### config.mk
export PLATFORM = asap7
export DESIGN_NAME = wb_stage
export DESIGN_NICKNAME = d
export VERILOG_FILES = /design/src/rtl/wb_pkg.sv /design/src/rtl/wb_rr_arb.sv /design/src/rtl/wb_stage.sv
export SDC_FILE = /design/constraint.sdc
export NUM_CORES = 1
export LEC_CHECK = 0
export BUFFER_PORTS_ARGS = -buffer_cell BUFx2_ASAP7_75t_R
export CAP_MARGIN = 15
export CORE_ASPECT_RATIO = 1.1
export CORE_MARGIN = 1.5
export CORE_UTILIZATION = 43
export CORNER = WC
export DETAILED_ROUTE_END_ITERATION = 10
export PLACE_DENSITY = 0.77
export SYNTH_ARGS = -nofsm -noshare
export SYNTH_HDL_FRONTEND = slang
export SYNTH_SLANG_ARGS = --single-unit
### constraint.sdc
# times in ps, capacitances in fF
create_clock -name clk -period 463 [get_ports clk]
set_input_delay 46.3 -clock clk [delete_from_list [all_inputs] [get_ports clk]]
set_output_delay 46.3 -clock clk [all_outputs]
set_load 0.5 [all_outputs]
### src/rtl/wb_pkg.sv
// Shared widths, result-entry type and arbiter pointer encoding for the writeback stage.
package wb_pkg;

    localparam int XLEN = 64;
    localparam int AW   = 5;

    typedef struct packed {
        logic [AW-1:0]   rd;
        logic [XLEN-1:0] data;
    } wb_entry_t;

    typedef enum logic {
        RR_ALU = 1'b0,
        RR_LSU = 1'b1
    } rr_sel_e;

endpackage

### src/rtl/wb_rr_arb.sv
// Two-request round-robin arbiter; req[0]/gnt[0] = ALU, req[1]/gnt[1] = LSU.
module wb_rr_arb
    import wb_pkg::*;
(
    input  logic       clk,
    input  logic       rst,
    input  logic [1:0] req,
    output logic [1:0] gnt
);

    rr_sel_e rr_q;
    rr_sel_e rr_d;

    // The pointer only advances when both channels compete.
    always_comb begin
        gnt  = '0;
        rr_d = rr_q;
        case (req)
            2'b01: gnt = 2'b01;
            2'b10: gnt = 2'b10;
            2'b11: begin
                gnt  = (rr_q == RR_LSU) ? 2'b10 : 2'b01;
                rr_d = (rr_q == RR_ALU) ? RR_LSU : RR_ALU;
            end
            default: gnt = '0;
        endcase
    end

    always_ff @(posedge clk) begin
        if (rst) begin
            rr_q <= RR_ALU;
        end else begin
            rr_q <= rr_d;
        end
    end

endmodule

### src/rtl/wb_stage.sv
// Writeback stage: arbitrates ALU/LSU results into a one-entry staging register driving the regfile.
// Optional macro WB_BYPASS_EN adds read-address bypass from the staged write.
module wb_stage
    import wb_pkg::*;
#(
    parameter int XLEN = wb_pkg::XLEN,
    parameter int AW   = wb_pkg::AW
) (
    input  logic            clk,
    input  logic            rst,
    input  logic            alu_valid,
    output logic            alu_ready,
    input  logic [AW-1:0]   alu_rd,
    input  logic [XLEN-1:0] alu_data,
    input  logic            lsu_valid,
    output logic            lsu_ready,
    input  logic [AW-1:0]   lsu_rd,
    input  logic [XLEN-1:0] lsu_data,
    output logic            we,
    output logic [AW-1:0]   waddr,
    output logic [XLEN-1:0] wdata,
    input  logic [AW-1:0]   raddr1,
    input  logic [AW-1:0]   raddr2,
    output logic            byp1_hit,
    output logic [XLEN-1:0] byp1_data,
    output logic            byp2_hit,
    output logic [XLEN-1:0] byp2_data,
    output logic [31:0]     wb_count
);

    logic [1:0]      req;
    logic [1:0]      gnt;
    logic            stg_v_q,    stg_v_d;
    logic [AW-1:0]   stg_rd_q,   stg_rd_d;
    logic [XLEN-1:0] stg_data_q, stg_data_d;
    logic [31:0]     wb_count_q, wb_count_d;

    // Requests are masked during reset so neither ready can rise.
    assign req = {lsu_valid, alu_valid} & {2{~rst}};

    wb_rr_arb u_arb (
        .clk (clk),
        .rst (rst),
        .req (req),
        .gnt (gnt)
    );

    assign alu_ready = gnt[0];
    assign lsu_ready = gnt[1];

    always_comb begin
        stg_v_d    = |gnt;
        stg_rd_d   = stg_rd_q;
        stg_data_d = stg_data_q;
        if (gnt[0]) begin
            stg_rd_d   = alu_rd;
            stg_data_d = alu_data;
        end else if (gnt[1]) begin
            stg_rd_d   = lsu_rd;
            stg_data_d = lsu_data;
        end
    end

    assign we    = stg_v_q && (stg_rd_q != '0);
    assign waddr = stg_rd_q;
    assign wdata = stg_data_q;

    always_comb begin
        wb_count_d = wb_count_q + {31'd0, we};
    end

    always_ff @(posedge clk) begin
        if (rst) begin
            stg_v_q    <= 1'b0;
            stg_rd_q   <= '0;
            stg_data_q <= '0;
            wb_count_q <= '0;
        end else begin
            stg_v_q    <= stg_v_d;
            stg_rd_q   <= stg_rd_d;
            stg_data_q <= stg_data_d;
            wb_count_q <= wb_count_d;
        end
    end

    assign wb_count = wb_count_q;

`ifdef WB_BYPASS_EN
    assign byp1_hit  = we && (raddr1 == waddr);
    assign byp2_hit  = we && (raddr2 == waddr);
    assign byp1_data = byp1_hit ? wdata : '0;
    assign byp2_data = byp2_hit ? wdata : '0;
`else
    logic unused_raddr;
    assign unused_raddr = ^{raddr1, raddr2};
    assign byp1_hit  = 1'b0;
    assign byp2_hit  = 1'b0;
    assign byp1_data = '0;
    assign byp2_data = '0;
`endif

endmodule

-- Word-level counts from Yosys, hierarchy flattened
Cells that the tools add are included.
- register bits: 103
- output and inout port bits: 234
- logic and storage cells: 22
- add/subtract/negate cells: 1
- equal/unequal tests: 3
- multiplexer cells: 7
- bitwise operators: 2
- reductions and logical operators: 4
- operators by type and width (operator ; number):
    64-bit 2-to-1 mux ; 2
    32-bit by 1-bit adder with 32-bit output ; 1
    5-bit 2-to-1 mux ; 2
    2-bit case mux with 3 select lines ; 1
    5-bit nonzero test ; 1
    2-bit equality test, second input constant ; 2
    2-bit bitwise AND ; 1
    2-bit by 1-bit equality test with 1-bit output, second input constant ; 1
    2-bit 2-to-1 mux ; 1
    2-bit nonzero test ; 1
    2-bit OR reduction ; 1
    1-bit logical AND ; 1
    1-bit 2-to-1 mux ; 1
    1-bit NOT ; 1

-- Longest topological paths before layout
Gate-level depths: netlist of run 1.
- depth in word-level cells: 6
- gate-level depth with buffers: 9

-- Modules after synthesis
From an unflattened synthesis of run 1, not the netlist that was laid out.
- cell total of the unflattened synthesis: 845
- area total of the unflattened synthesis: 90.527 µm²
- modules (own cells, without submodules) (module ; times used ; cells an instance ; area an instance (µm²) ; sequential area each (µm²)):
    wb_stage ; 1 ; 837 ; 89.623 ; 29.743
    wb_rr_arb ; 1 ; 8 ; 0.904 ; 0.292

-- Least setup slack after synthesis of run 1
Ideal clock, no wire load.
- path type: flip-flop to flip-flop
- start point: register wb_count_q[14] (netlist: wb_count[14])
- end point: register wb_count_q[22] (netlist: wb_count[22])
- setup time: 27.3 ps
- data arrival time: 438.3 ps
- required time: 435.7 ps
- setup slack: -2.6 ps
- stages on the path, launching flop included: 8
- path buffers: 2
- clock period less this slack: 465.6 ps
- path through: DFFHQNx1 > OR4x1 > OR5x1 > OR3x2 > BUFx6f > NAND2x1 > OA211x2 > BUFx3
- word-level cells in the longest chain between the ends: 1
- ends and longest elaborated chain (what ; RTL line ; RTL):
    from (decl) ; wb_stage.sv:36 ; logic [31:0] wb_count_q, wb_count_d;
    from (signal assigned) ; wb_stage.sv:82 ; wb_count_q <= wb_count_d;
    32-bit by 1-bit adder with 32-bit output ; wb_stage.sv:69 ; wb_count_d = wb_count_q + {31'd0, we};
Every way passes these cells.
A chain may end at the register's enable or synchronous reset.

-- Worst setup path in the final report of run 1
- start point: register stg_v_q
- end point: register wb_count_q[26] (netlist: wb_count[26])
- word-level cells in the longest chain between the ends: 2
- ends and longest elaborated chain (what ; RTL line ; RTL):
    from (decl) ; wb_stage.sv:33 ; logic stg_v_q, stg_v_d;
    from (signal assigned) ; wb_stage.sv:79 ; stg_v_q <= stg_v_d;
    1-bit logical AND ; wb_stage.sv:64 ; assign we = stg_v_q && (stg_rd_q != '0);
    32-bit by 1-bit adder with 32-bit output ; wb_stage.sv:69 ;
Every way passes these cells.

==> flow_summary.yaml, run 1 <==
status:
  status: "finished clean"
synth:
  ys_ff_latch: 103
  postSynthAreaPerCell_um2: 0.107
  synth_area_um2: 90.9
  ys_seq_area_frac: 0.330
  synth.distinct_cells: 24
  yosysWarnings: 1
  netlist_instances: 852
floorplan:
  die_h_um: 18.2
  start_util: 0.435
  fp.coreArea_um2: 209
  row_count: 56
  die_x_um: 16.9
  pin_count: 386
  dieArea_um2: 308
global_route:
  grt_pass1_vias: 6374
  top_usage_layer: "M2"
  grt_pass1_wl_um: 3210
  grtUsagem4: 0.0540
  use_m2: 0.153
  grt_start_max_net_pins: 104
  grtUsagem3: 0.147
  gr-total-overflow: 0
  grt_util_all_layers: 0.0797
clock_network:
  cts_post_setup_buffers_inserted: 0
  cts_root_buf: "BUFx4"
  cts_num_sinks: 103
  clockBufferDepth: 2
  h-tree-depth: 3
  cts_tree: "built"
  numCtsBuffers: 9
  cts_resized: 0
  insertion_delay_ps: 97
  holdBufCountCts: 0
  cts.reportedPaths.clkPinSlew_ps: 44
placed_design:
  dpl-instance-area_um2: 101
  place_hpwl_um: 1720
  io_buffers: 245
  place.gp.congestion: 0.579
  placed_cells: 1108
timing:
  min_period_over_period: 0.972
  worst_slew_pin_slew_ps: 313
  fin_crit_ps: 450
  fin_setup_tns_ps: 0
  final_max_slew_viol_count: 0
  holdWs_ps: 10.1
  setup_violations: 0
  hold_violations: 0
  skew_ps: 8.28
  rsz0062_at_grt: "no"
  fmax_ghz: 2.22
  relSlewSlack: 0.0223
run:
  drv_cap: 0
routing:
  drc: 0
  postRouteAntennaNets: 0
  wire_per_inst_um: 1.89
  via_per_inst: 5.88
  vias: 6586
  totalWireLength_um: 2120
  drtIter0Drc: 94
  first_pass_iters: 3
cells_and_area:
  final_layout_size_suffix_gt1_frac: 0.444
  design_area_um2: 103
  fin_cells: 1121
  n_antenna_cell: 0
  area_growth_pct: 12.9
  layout.nets: 1158
  mostFrequentLayoutCell: "BUFx2"
  final_cell_mix: "BUFx2 (264), TIELOx1 (130), INVx1 (105)"
hold_path:
  hold_path_class: "input pin to register"
pwr:
  pwr_density_cell_nw_per_um2: 4350
  ir_worst_vdd_uv: 1630
  leakagePower_nw: 1250
  finalPower_mw: 0.446
critical_path:
  arrival_ps: 526
  cp_max_fo: 12
  end_kind: "register"
  cp.required_ps: 539
  crit_path_start_kind: "register"
  worst-setup-path-type: "register to register"
[power by group]
part           switching, mW  internal, mW
Clock                 0.0662        0.0546
Sequential           0.00817         0.220
Combinational         0.0408        0.0551
Total                  0.115         0.330
[layout make-up]
| type | instances | area (µm²) |
|---|---|---|
| clock buffer | 12 | 1.63 |
| clock inverter | 2 | 0.146 |
| fill | 1146 | 106 |
| inverter | 107 | 4.74 |
| multi-input combinational | 386 | 37.2 |
| sequential | 103 | 30.0 |
| tap | 112 | 3.27 |
| tie | 130 | 5.69 |
| timing repair buffer | 269 | 19.8 |
[through the flow]
| stage | util | setup slack (ps) |
|---|---|---|
| 4_1_cts | 0.491 | 16.4 |
| 3_5_place_dp | 0.483 | 21.7 |
| 3_3_place_gp | 0.483 | 24.5 |
| 6_report | 0.491 | 12.9 |
| 5_1_grt | 0.491 | 1.34 |
| 2_1_floorplan | - | -1.51 |
[path summary, 6_finish.rpt]
kind,depth (start not counted),startpoint,slack (ps),end
worst min-delay path,3,alu_valid,10,u_arb.rr_q$_SDFFE_PP0P_
worst max-delay path,5,stg_v_q$_SDFF_PP0_,13,wb_count[26]$_SDFF_PP0_
worst min register to register,1,wb_count[24]$_SDFF_PP0_,88,wb_count[24]$_SDFF_PP0_
worst max register to register,5,stg_v_q$_SDFF_PP0_,13,wb_count[26]$_SDFF_PP0_
[kinds of logic (layout without fill, tap and decap cells)]
group / after synthesis / count (layout) / synth area share
XOR/XNOR: 2 / 2 / 0.00353
AND/OR/NAND/NOR: 211 / 211 / 0.207
AO/OA/AOI/OAI: 173 / 173 / 0.199
buffers and inverters: 362 / 390 / 0.260
other: 1 / 130 / 0.000481
flip-flops: 103 / 103 / 0.330
[critical path, stage by stage (launching register included)]
cell and delay [ps]:
DFFHQNx1 97, OR4x1 68, OR3x1 81, OR3x2 98, OR3x1 61, AOI21x1 19
[state kept, by name, summed over array words and instances, names as in the netlist]
name,cells
wb_count,32
stg_v_q,1
u_arb.rr_q,1
waddr,5
wdata,64
[metal layers]
metal / routed length, µm / vias up
M7: 0 / -
M6: 0 / 0
M5: 174 / 0
M4: 287 / 218
M3: 931 / 529
M2: 726 / 3146
M1: - / 2693
[cells in the mapped netlist]
cell,n,area [µm²]
AND2x2,71,6.21
AND3x1,17,1.49
AND3x2,1,0.102
AND5x1,1,0.117
AO21x1,72,6.30
AOI21x1,5,0.583
BUFx2,245,17.9
BUFx3,7,0.612
BUFx6f,3,0.437
DFFHQNx1,103,30.0
INVx1,107,4.68
NAND2x1,81,7.09
NOR2x1,1,0.0875
OA211x2,78,9.10
OAI21x1,18,2.10
OR2x2,6,0.525
OR2x4,1,0.117
OR3x1,17,1.49
OR3x2,1,0.102
OR4x1,11,1.12
OR5x1,2,0.233
OR5x2,1,0.131
TIELOx1,1,0.0437
XNOR2x2,2,0.321
(Power assumes the default switching activity.)
==> inputs of run 2 (changes only) <==
- CORE_ASPECT_RATIO: 1.1 -> not set
- CORE_MARGIN: 1.5 -> not set
- REMOVE_ABC_BUFFERS: not set -> 1
==> run 2 against run 1 <==
Against the previous run: total power fell by 0.48%; core utilization increased by 0.72 points; final area increased by 0.54%; worst setup slack improved by 2.6 ps; non-clock buffer count increased by 7; cell count is 0.27% higher; register-to-register slack gained 3 ps; die area is 11% lower; count of clock-buffer cells in the layout stayed put; clock power about the same; sequential power barely moved; critical path type unchanged; highest routed layer unchanged.
==> flow_summary.yaml, run 2 (synthesis gave the netlist of run 1 again) <==
timing:
  layout_setup_ws_ps: 15.5
  setup_violations: 0
  skew_ps: 8.06
  rsz0062_at_grt: "no"
  fin_crit_ps: 448
  hold_violations: 0
  final_max_slew_viol_count: 0
  worst_slew_pin_slew_ps: 219
  fmax_ghz: 2.23
  min_period_over_period: 0.967
  relSlewSlack: 0.317
floorplan:
  row_count: 53
  die_h_um: 16.5
  fp.coreArea_um2: 207
  dieArea_um2: 273
  pin_count: 386
  die_x_um: 16.5
  start_util: 0.439
global_route:
  grt_util_all_layers: 0.0846
  grt_start_max_net_pins: 104
  gr-total-overflow: 0
  grt_pass1_vias: 6470
  grt_pass1_wl_um: 3060
pwr:
  switching_share: 0.263
  ir_worst_vdd_uv: 1220
  pwr_density_cell_nw_per_um2: 4310
  leakagePower_nw: 1260
  clockPowerShare: 0.268
  power.switching_mw: 0.117
  cell_internal_pwr_mw: 0.326
  power.share.sequential: 0.514
  pwr-share-comb: 0.218
cells_and_area:
  largest_register_ffs: 64
  area_growth_pct: 13.5
  mostFrequentLayoutCell: "BUFx2"
  n_antenna_cell: 0
  fillCellCount: 1122
  layout.nets: 1165
  final_cell_mix: "BUFx2 (268), TIELOx1 (130), INVx1 (105)"
  fin_cells: 1124
  final_layout_size_suffix_gt1_frac: 0.449
critical_path:
  end_kind: "register"
  critical_path.top_delay_family: "simple AND/OR/NAND/NOR gates"
  cp_slowest_cell: "DFFHQNx1"
  worst-path-buf-inv: 1
  arrival_ps: 521
  path_cells: "OR4x1 -> OR3x1 -> BUFx2 -> OR4x1 -> OAI21x1 -> OA211x2"
  worst-setup-path-type: "register to register"
  cpPeakStageDelay_ps: 95
  cp.required_ps: 536
  cp_max_fo: 6
  path_common_cell: "OR4x1"
  crit_path_start_kind: "register"
clock_network:
  cts.reportedPaths.clkPinSlew_ps: 47
  cts_num_sinks: 103
  cts_root_buf: "BUFx4"
  clockBufferDepth: 2
  insertion_delay_ps: 96
  cts_tree: "built"
  numCtsBuffers: 9
  h-tree-depth: 3
  cts_resized: 0
routing:
  drtIter0Drc: 171
  totalWireLength_um: 1950
  wire_per_inst_um: 1.73
  first_pass_iters: 4
  vias: 6651
  via_per_inst: 5.92
  drc: 0
  postRouteAntennaNets: 0
placed_design:
  place.gp.congestion: 0.569
  pre_cts_ws_ps: 23.3
  place_hpwl_um: 1560
  io_buffers: 245
  placed_cells: 1106
hold_path:
  hold_path_class: "input pin to register"
run:
  drv_cap: 0
status:
  status: "finished clean"
-- run 2: changes by cell type in the layout (fill, tap and decap cells not counted), sizes merged --
cell / previous run / this run
BUF: 281 / 288
INV: 109 / 111
-- run 2: layer usage --
layer	vias to the layer above	GRT usage	wire, µm
M3	524	0.146	815
M7	-	0	0
M5	0	0.0412	148
M4	212	0.0551	269
M2	3206	0.179	711
M6	0	0	0
M1	2709	-	-
-- run 2: path summary, 6_finish.rpt --
check                          startpoint                       to  slack, ps  cells after the start
setup / recovery   wb_count[0]$_SDFF_PP0_  wb_count[15]$_SDFF_PP0_         15                      6
hold / removal               lsu_data[23]   wdata[23]$_SDFFE_PP0P_         21                      3
setup reg to reg   wb_count[0]$_SDFF_PP0_  wb_count[15]$_SDFF_PP0_         15                      6
hold reg to reg   wb_count[24]$_SDFF_PP0_  wb_count[24]$_SDFF_PP0_         89                      1
-- run 2: power by group through the flow --
| stage | clock network (mW) | registers, mW | logic, mW |
|---|---|---|---|
| floorplan | 0 | 0.236 | 0.0700 |
| global placement | 0 | 0.237 | 0.0959 |
| detailed placement | 0 | 0.237 | 0.0962 |
| CTS | 0.121 | 0.229 | 0.0967 |
| global route | 0.127 | 0.229 | 0.103 |
| finish | 0.119 | 0.228 | 0.0967 |
-- run 2: timing repair --
action,in CTS,in global routing
hold endpoints to repair,1,1
hold buffers,1,1
setup buffers,0,0
-- run 2: worst register-to-register path, stage delays in order (launching register included) --
cell	delay [ps]
DFFHQNx1	95
OR4x1	71
OR3x1	70
BUFx2	51
OR4x1	75
OAI21x1	22
OA211x2	40
-- run 2: layout make-up --
type | count | area (µm²) | area share
Timing Repair Buffer | 276 | 20.5 | 0.199
Tie cell | 130 | 5.69 | 0.0551
Inverter | 107 | 4.74 | 0.0459
Clock inverter | 4 | 0.321 | 0.00311
Sequential cell | 103 | 30.0 | 0.291
Clock buffer | 12 | 1.50 | 0.0146
Tap cell | 106 | 3.09 | 0.0300
Multi-Input combinational cell | 386 | 37.2 | 0.361
-- run 2: stage by stage --
| stage | hold WS (ps) | TNS [ps] | instance area (µm²) | power (mW) | util |
|---|---|---|---|---|---|
| floorplan | 80.2 | -51816 | 77.6 | 0.306 | - |
| global placement | 87.9 | 0 | 101 | 0.333 | 0.489 |
| detailed placement | 88.2 | 0 | 101 | 0.333 | 0.489 |
| CTS | 0.302 | 0 | 103 | 0.446 | 0.498 |
| global route | 11.6 | 0 | 103 | 0.459 | 0.498 |
| finish | 20.6 | 0 | 103 | 0.444 | 0.498 |
==> inputs of run 3 (changes only) <==
- RECOVER_POWER: not set -> 50
==> run 3 against run 2 <==
Against the previous run: count of clock-buffer cells in the layout stayed put; largest power group unchanged; clock power hardly changed; highest routed layer unchanged; combinational power hardly changed.
==> flow_summary.yaml, run 3 (synthesis gave the netlist of run 1 again) <==
placed_design:
  place_hpwl_um: 1560
  pre_cts_ws_ps: 23.3
  placed_cells: 1106
  io_buffers: 245
  place.gp.congestion: 0.569
clock_network:
  h-tree-depth: 3
  cts_num_sinks: 103
  cts_root_buf: "BUFx4"
  numCtsBuffers: 9
  cts_resized: 0
  holdBufCountCts: 1
  cts_post_setup_buffers_inserted: 0
  insertion_delay_ps: 96
  cts.reportedPaths.clkPinSlew_ps: 47
  cts_tree: "built"
  clockBufferDepth: 2
timing:
  layout_setup_ws_ps: 15.5
  final_max_slew_viol_count: 0
  skew_ps: 8.06
  fmax_ghz: 2.23
  relSlewSlack: 0.0434
  min_period_over_period: 0.967
  rsz0062_at_grt: "no"
  setup_violations: 0
  hold_violations: 0
  fin_crit_ps: 448
  worst_slew_pin_slew_ps: 306
routing:
  wl_m3_um: 815
  via_per_inst: 5.92
  drtIter0Drc: 171
  wire_per_inst_um: 1.73
  first_pass_iters: 4
  wl_m2_um: 711
  drc: 0
  totalWireLength_um: 1950
  vias: 6651
  wl_m4_um: 269
  postRouteAntennaNets: 0
floorplan:
  fp.coreArea_um2: 207
  dieArea_um2: 273
  pin_count: 386
  row_count: 53
  start_util: 0.439
  die_h_um: 16.5
  die_x_um: 16.5
pwr:
  ir_worst_vdd_uv: 1220
  leakagePower_nw: 1260
  pwr_density_cell_nw_per_um2: 4310
global_route:
  gr-total-overflow: 0
  grt_start_max_net_pins: 104
  grt_pass1_wl_um: 3060
  grt_pass1_vias: 6470
  grt_util_all_layers: 0.0846
critical_path:
  cp_max_fo: 6
  cp.required_ps: 536
  worst-setup-path-type: "register to register"
  end_kind: "register"
  crit_path_start_kind: "register"
  arrival_ps: 521
run:
  drv_cap: 0
cells_and_area:
  n_antenna_cell: 0
  mostFrequentLayoutCell: "BUFx2"
  area_growth_pct: 13.5
  fin_cells: 1124
  fillCellCount: 1120
  layout.nets: 1165
  largest_register_ffs: 64
  final_layout_size_suffix_gt1_frac: 0.448
  final_cell_mix: "BUFx2 (268), TIELOx1 (130), INVx1 (105)"
hold_path:
  hold_path_class: "input pin to register"
status:
  status: "finished clean"
==> run 3: cell count changes in the layout (fill, tap and decap cells not counted) <==
cell,previous run,this run
AO21x2,2,1
AO21x1,70,71
==> run 3: layout make-up <==
cell class                 count  area (µm²)  area share
multi-input combinational    386        37.2       0.361
sequential                   103        30.0       0.291
timing repair buffer         276        20.5       0.199
tie                          130        5.69      0.0551
inverter                     107        4.74      0.0459
tap                          106        3.09      0.0300
clock buffer                  12        1.50      0.0146
clock inverter                 4       0.321     0.00311
==> run 3: worst paths after layout <==
check                           cells after the start  slack, ps                      end                     from
worst max-delay path                                6         15  wb_count[15]$_SDFF_PP0_   wb_count[0]$_SDFF_PP0_
worst min register to register                      1         89  wb_count[24]$_SDFF_PP0_  wb_count[24]$_SDFF_PP0_
worst max register to register                      6         15  wb_count[15]$_SDFF_PP0_   wb_count[0]$_SDFF_PP0_
worst min-delay path                                3         21   wdata[23]$_SDFFE_PP0P_             lsu_data[23]
==> run 3: critical path, cell delays in order, from the launching register on <==
cell and delay (ps):
DFFHQNx1 95, OR4x1 71, OR3x1 70, BUFx2 51
OR4x1 74, OAI21x1 21, OA211x2 40
==> run 3: power by group <==
part | internal (mW) | switching [mW] | leakage (nW) | total (mW)
registers | 0.220 | 0.00823 | 280 | 0.228
clock network | 0.0510 | 0.0678 | 31.6 | 0.119
logic | 0.0554 | 0.0405 | 951 | 0.0968
==> run 3: routing by layer <==
layer	GRT usage	vias to the layer above	share of wire
M1	-	2709	-
M5	0.0412	0	0.076
M6	0	0	0
M3	0.146	524	0.42
M4	0.0551	212	0.14
M7	0	-	0
M2	0.179	3206	0.37
==> run 3: per-stage QoR <==
stage | hold slack [ps] | power [mW] | setup TNS [ps] | util | instance area [µm²]
global route | 11.6 | 0.459 | 0 | 0.498 | 103
floorplan | 80.2 | 0.306 | -51816 | - | 77.6
detailed placement | 88.2 | 0.333 | 0 | 0.489 | 101
finish | 20.6 | 0.444 | 0 | 0.498 | 103
CTS | 0.302 | 0.446 | 0 | 0.498 | 103
global placement | 87.9 | 0.333 | 0 | 0.489 | 101
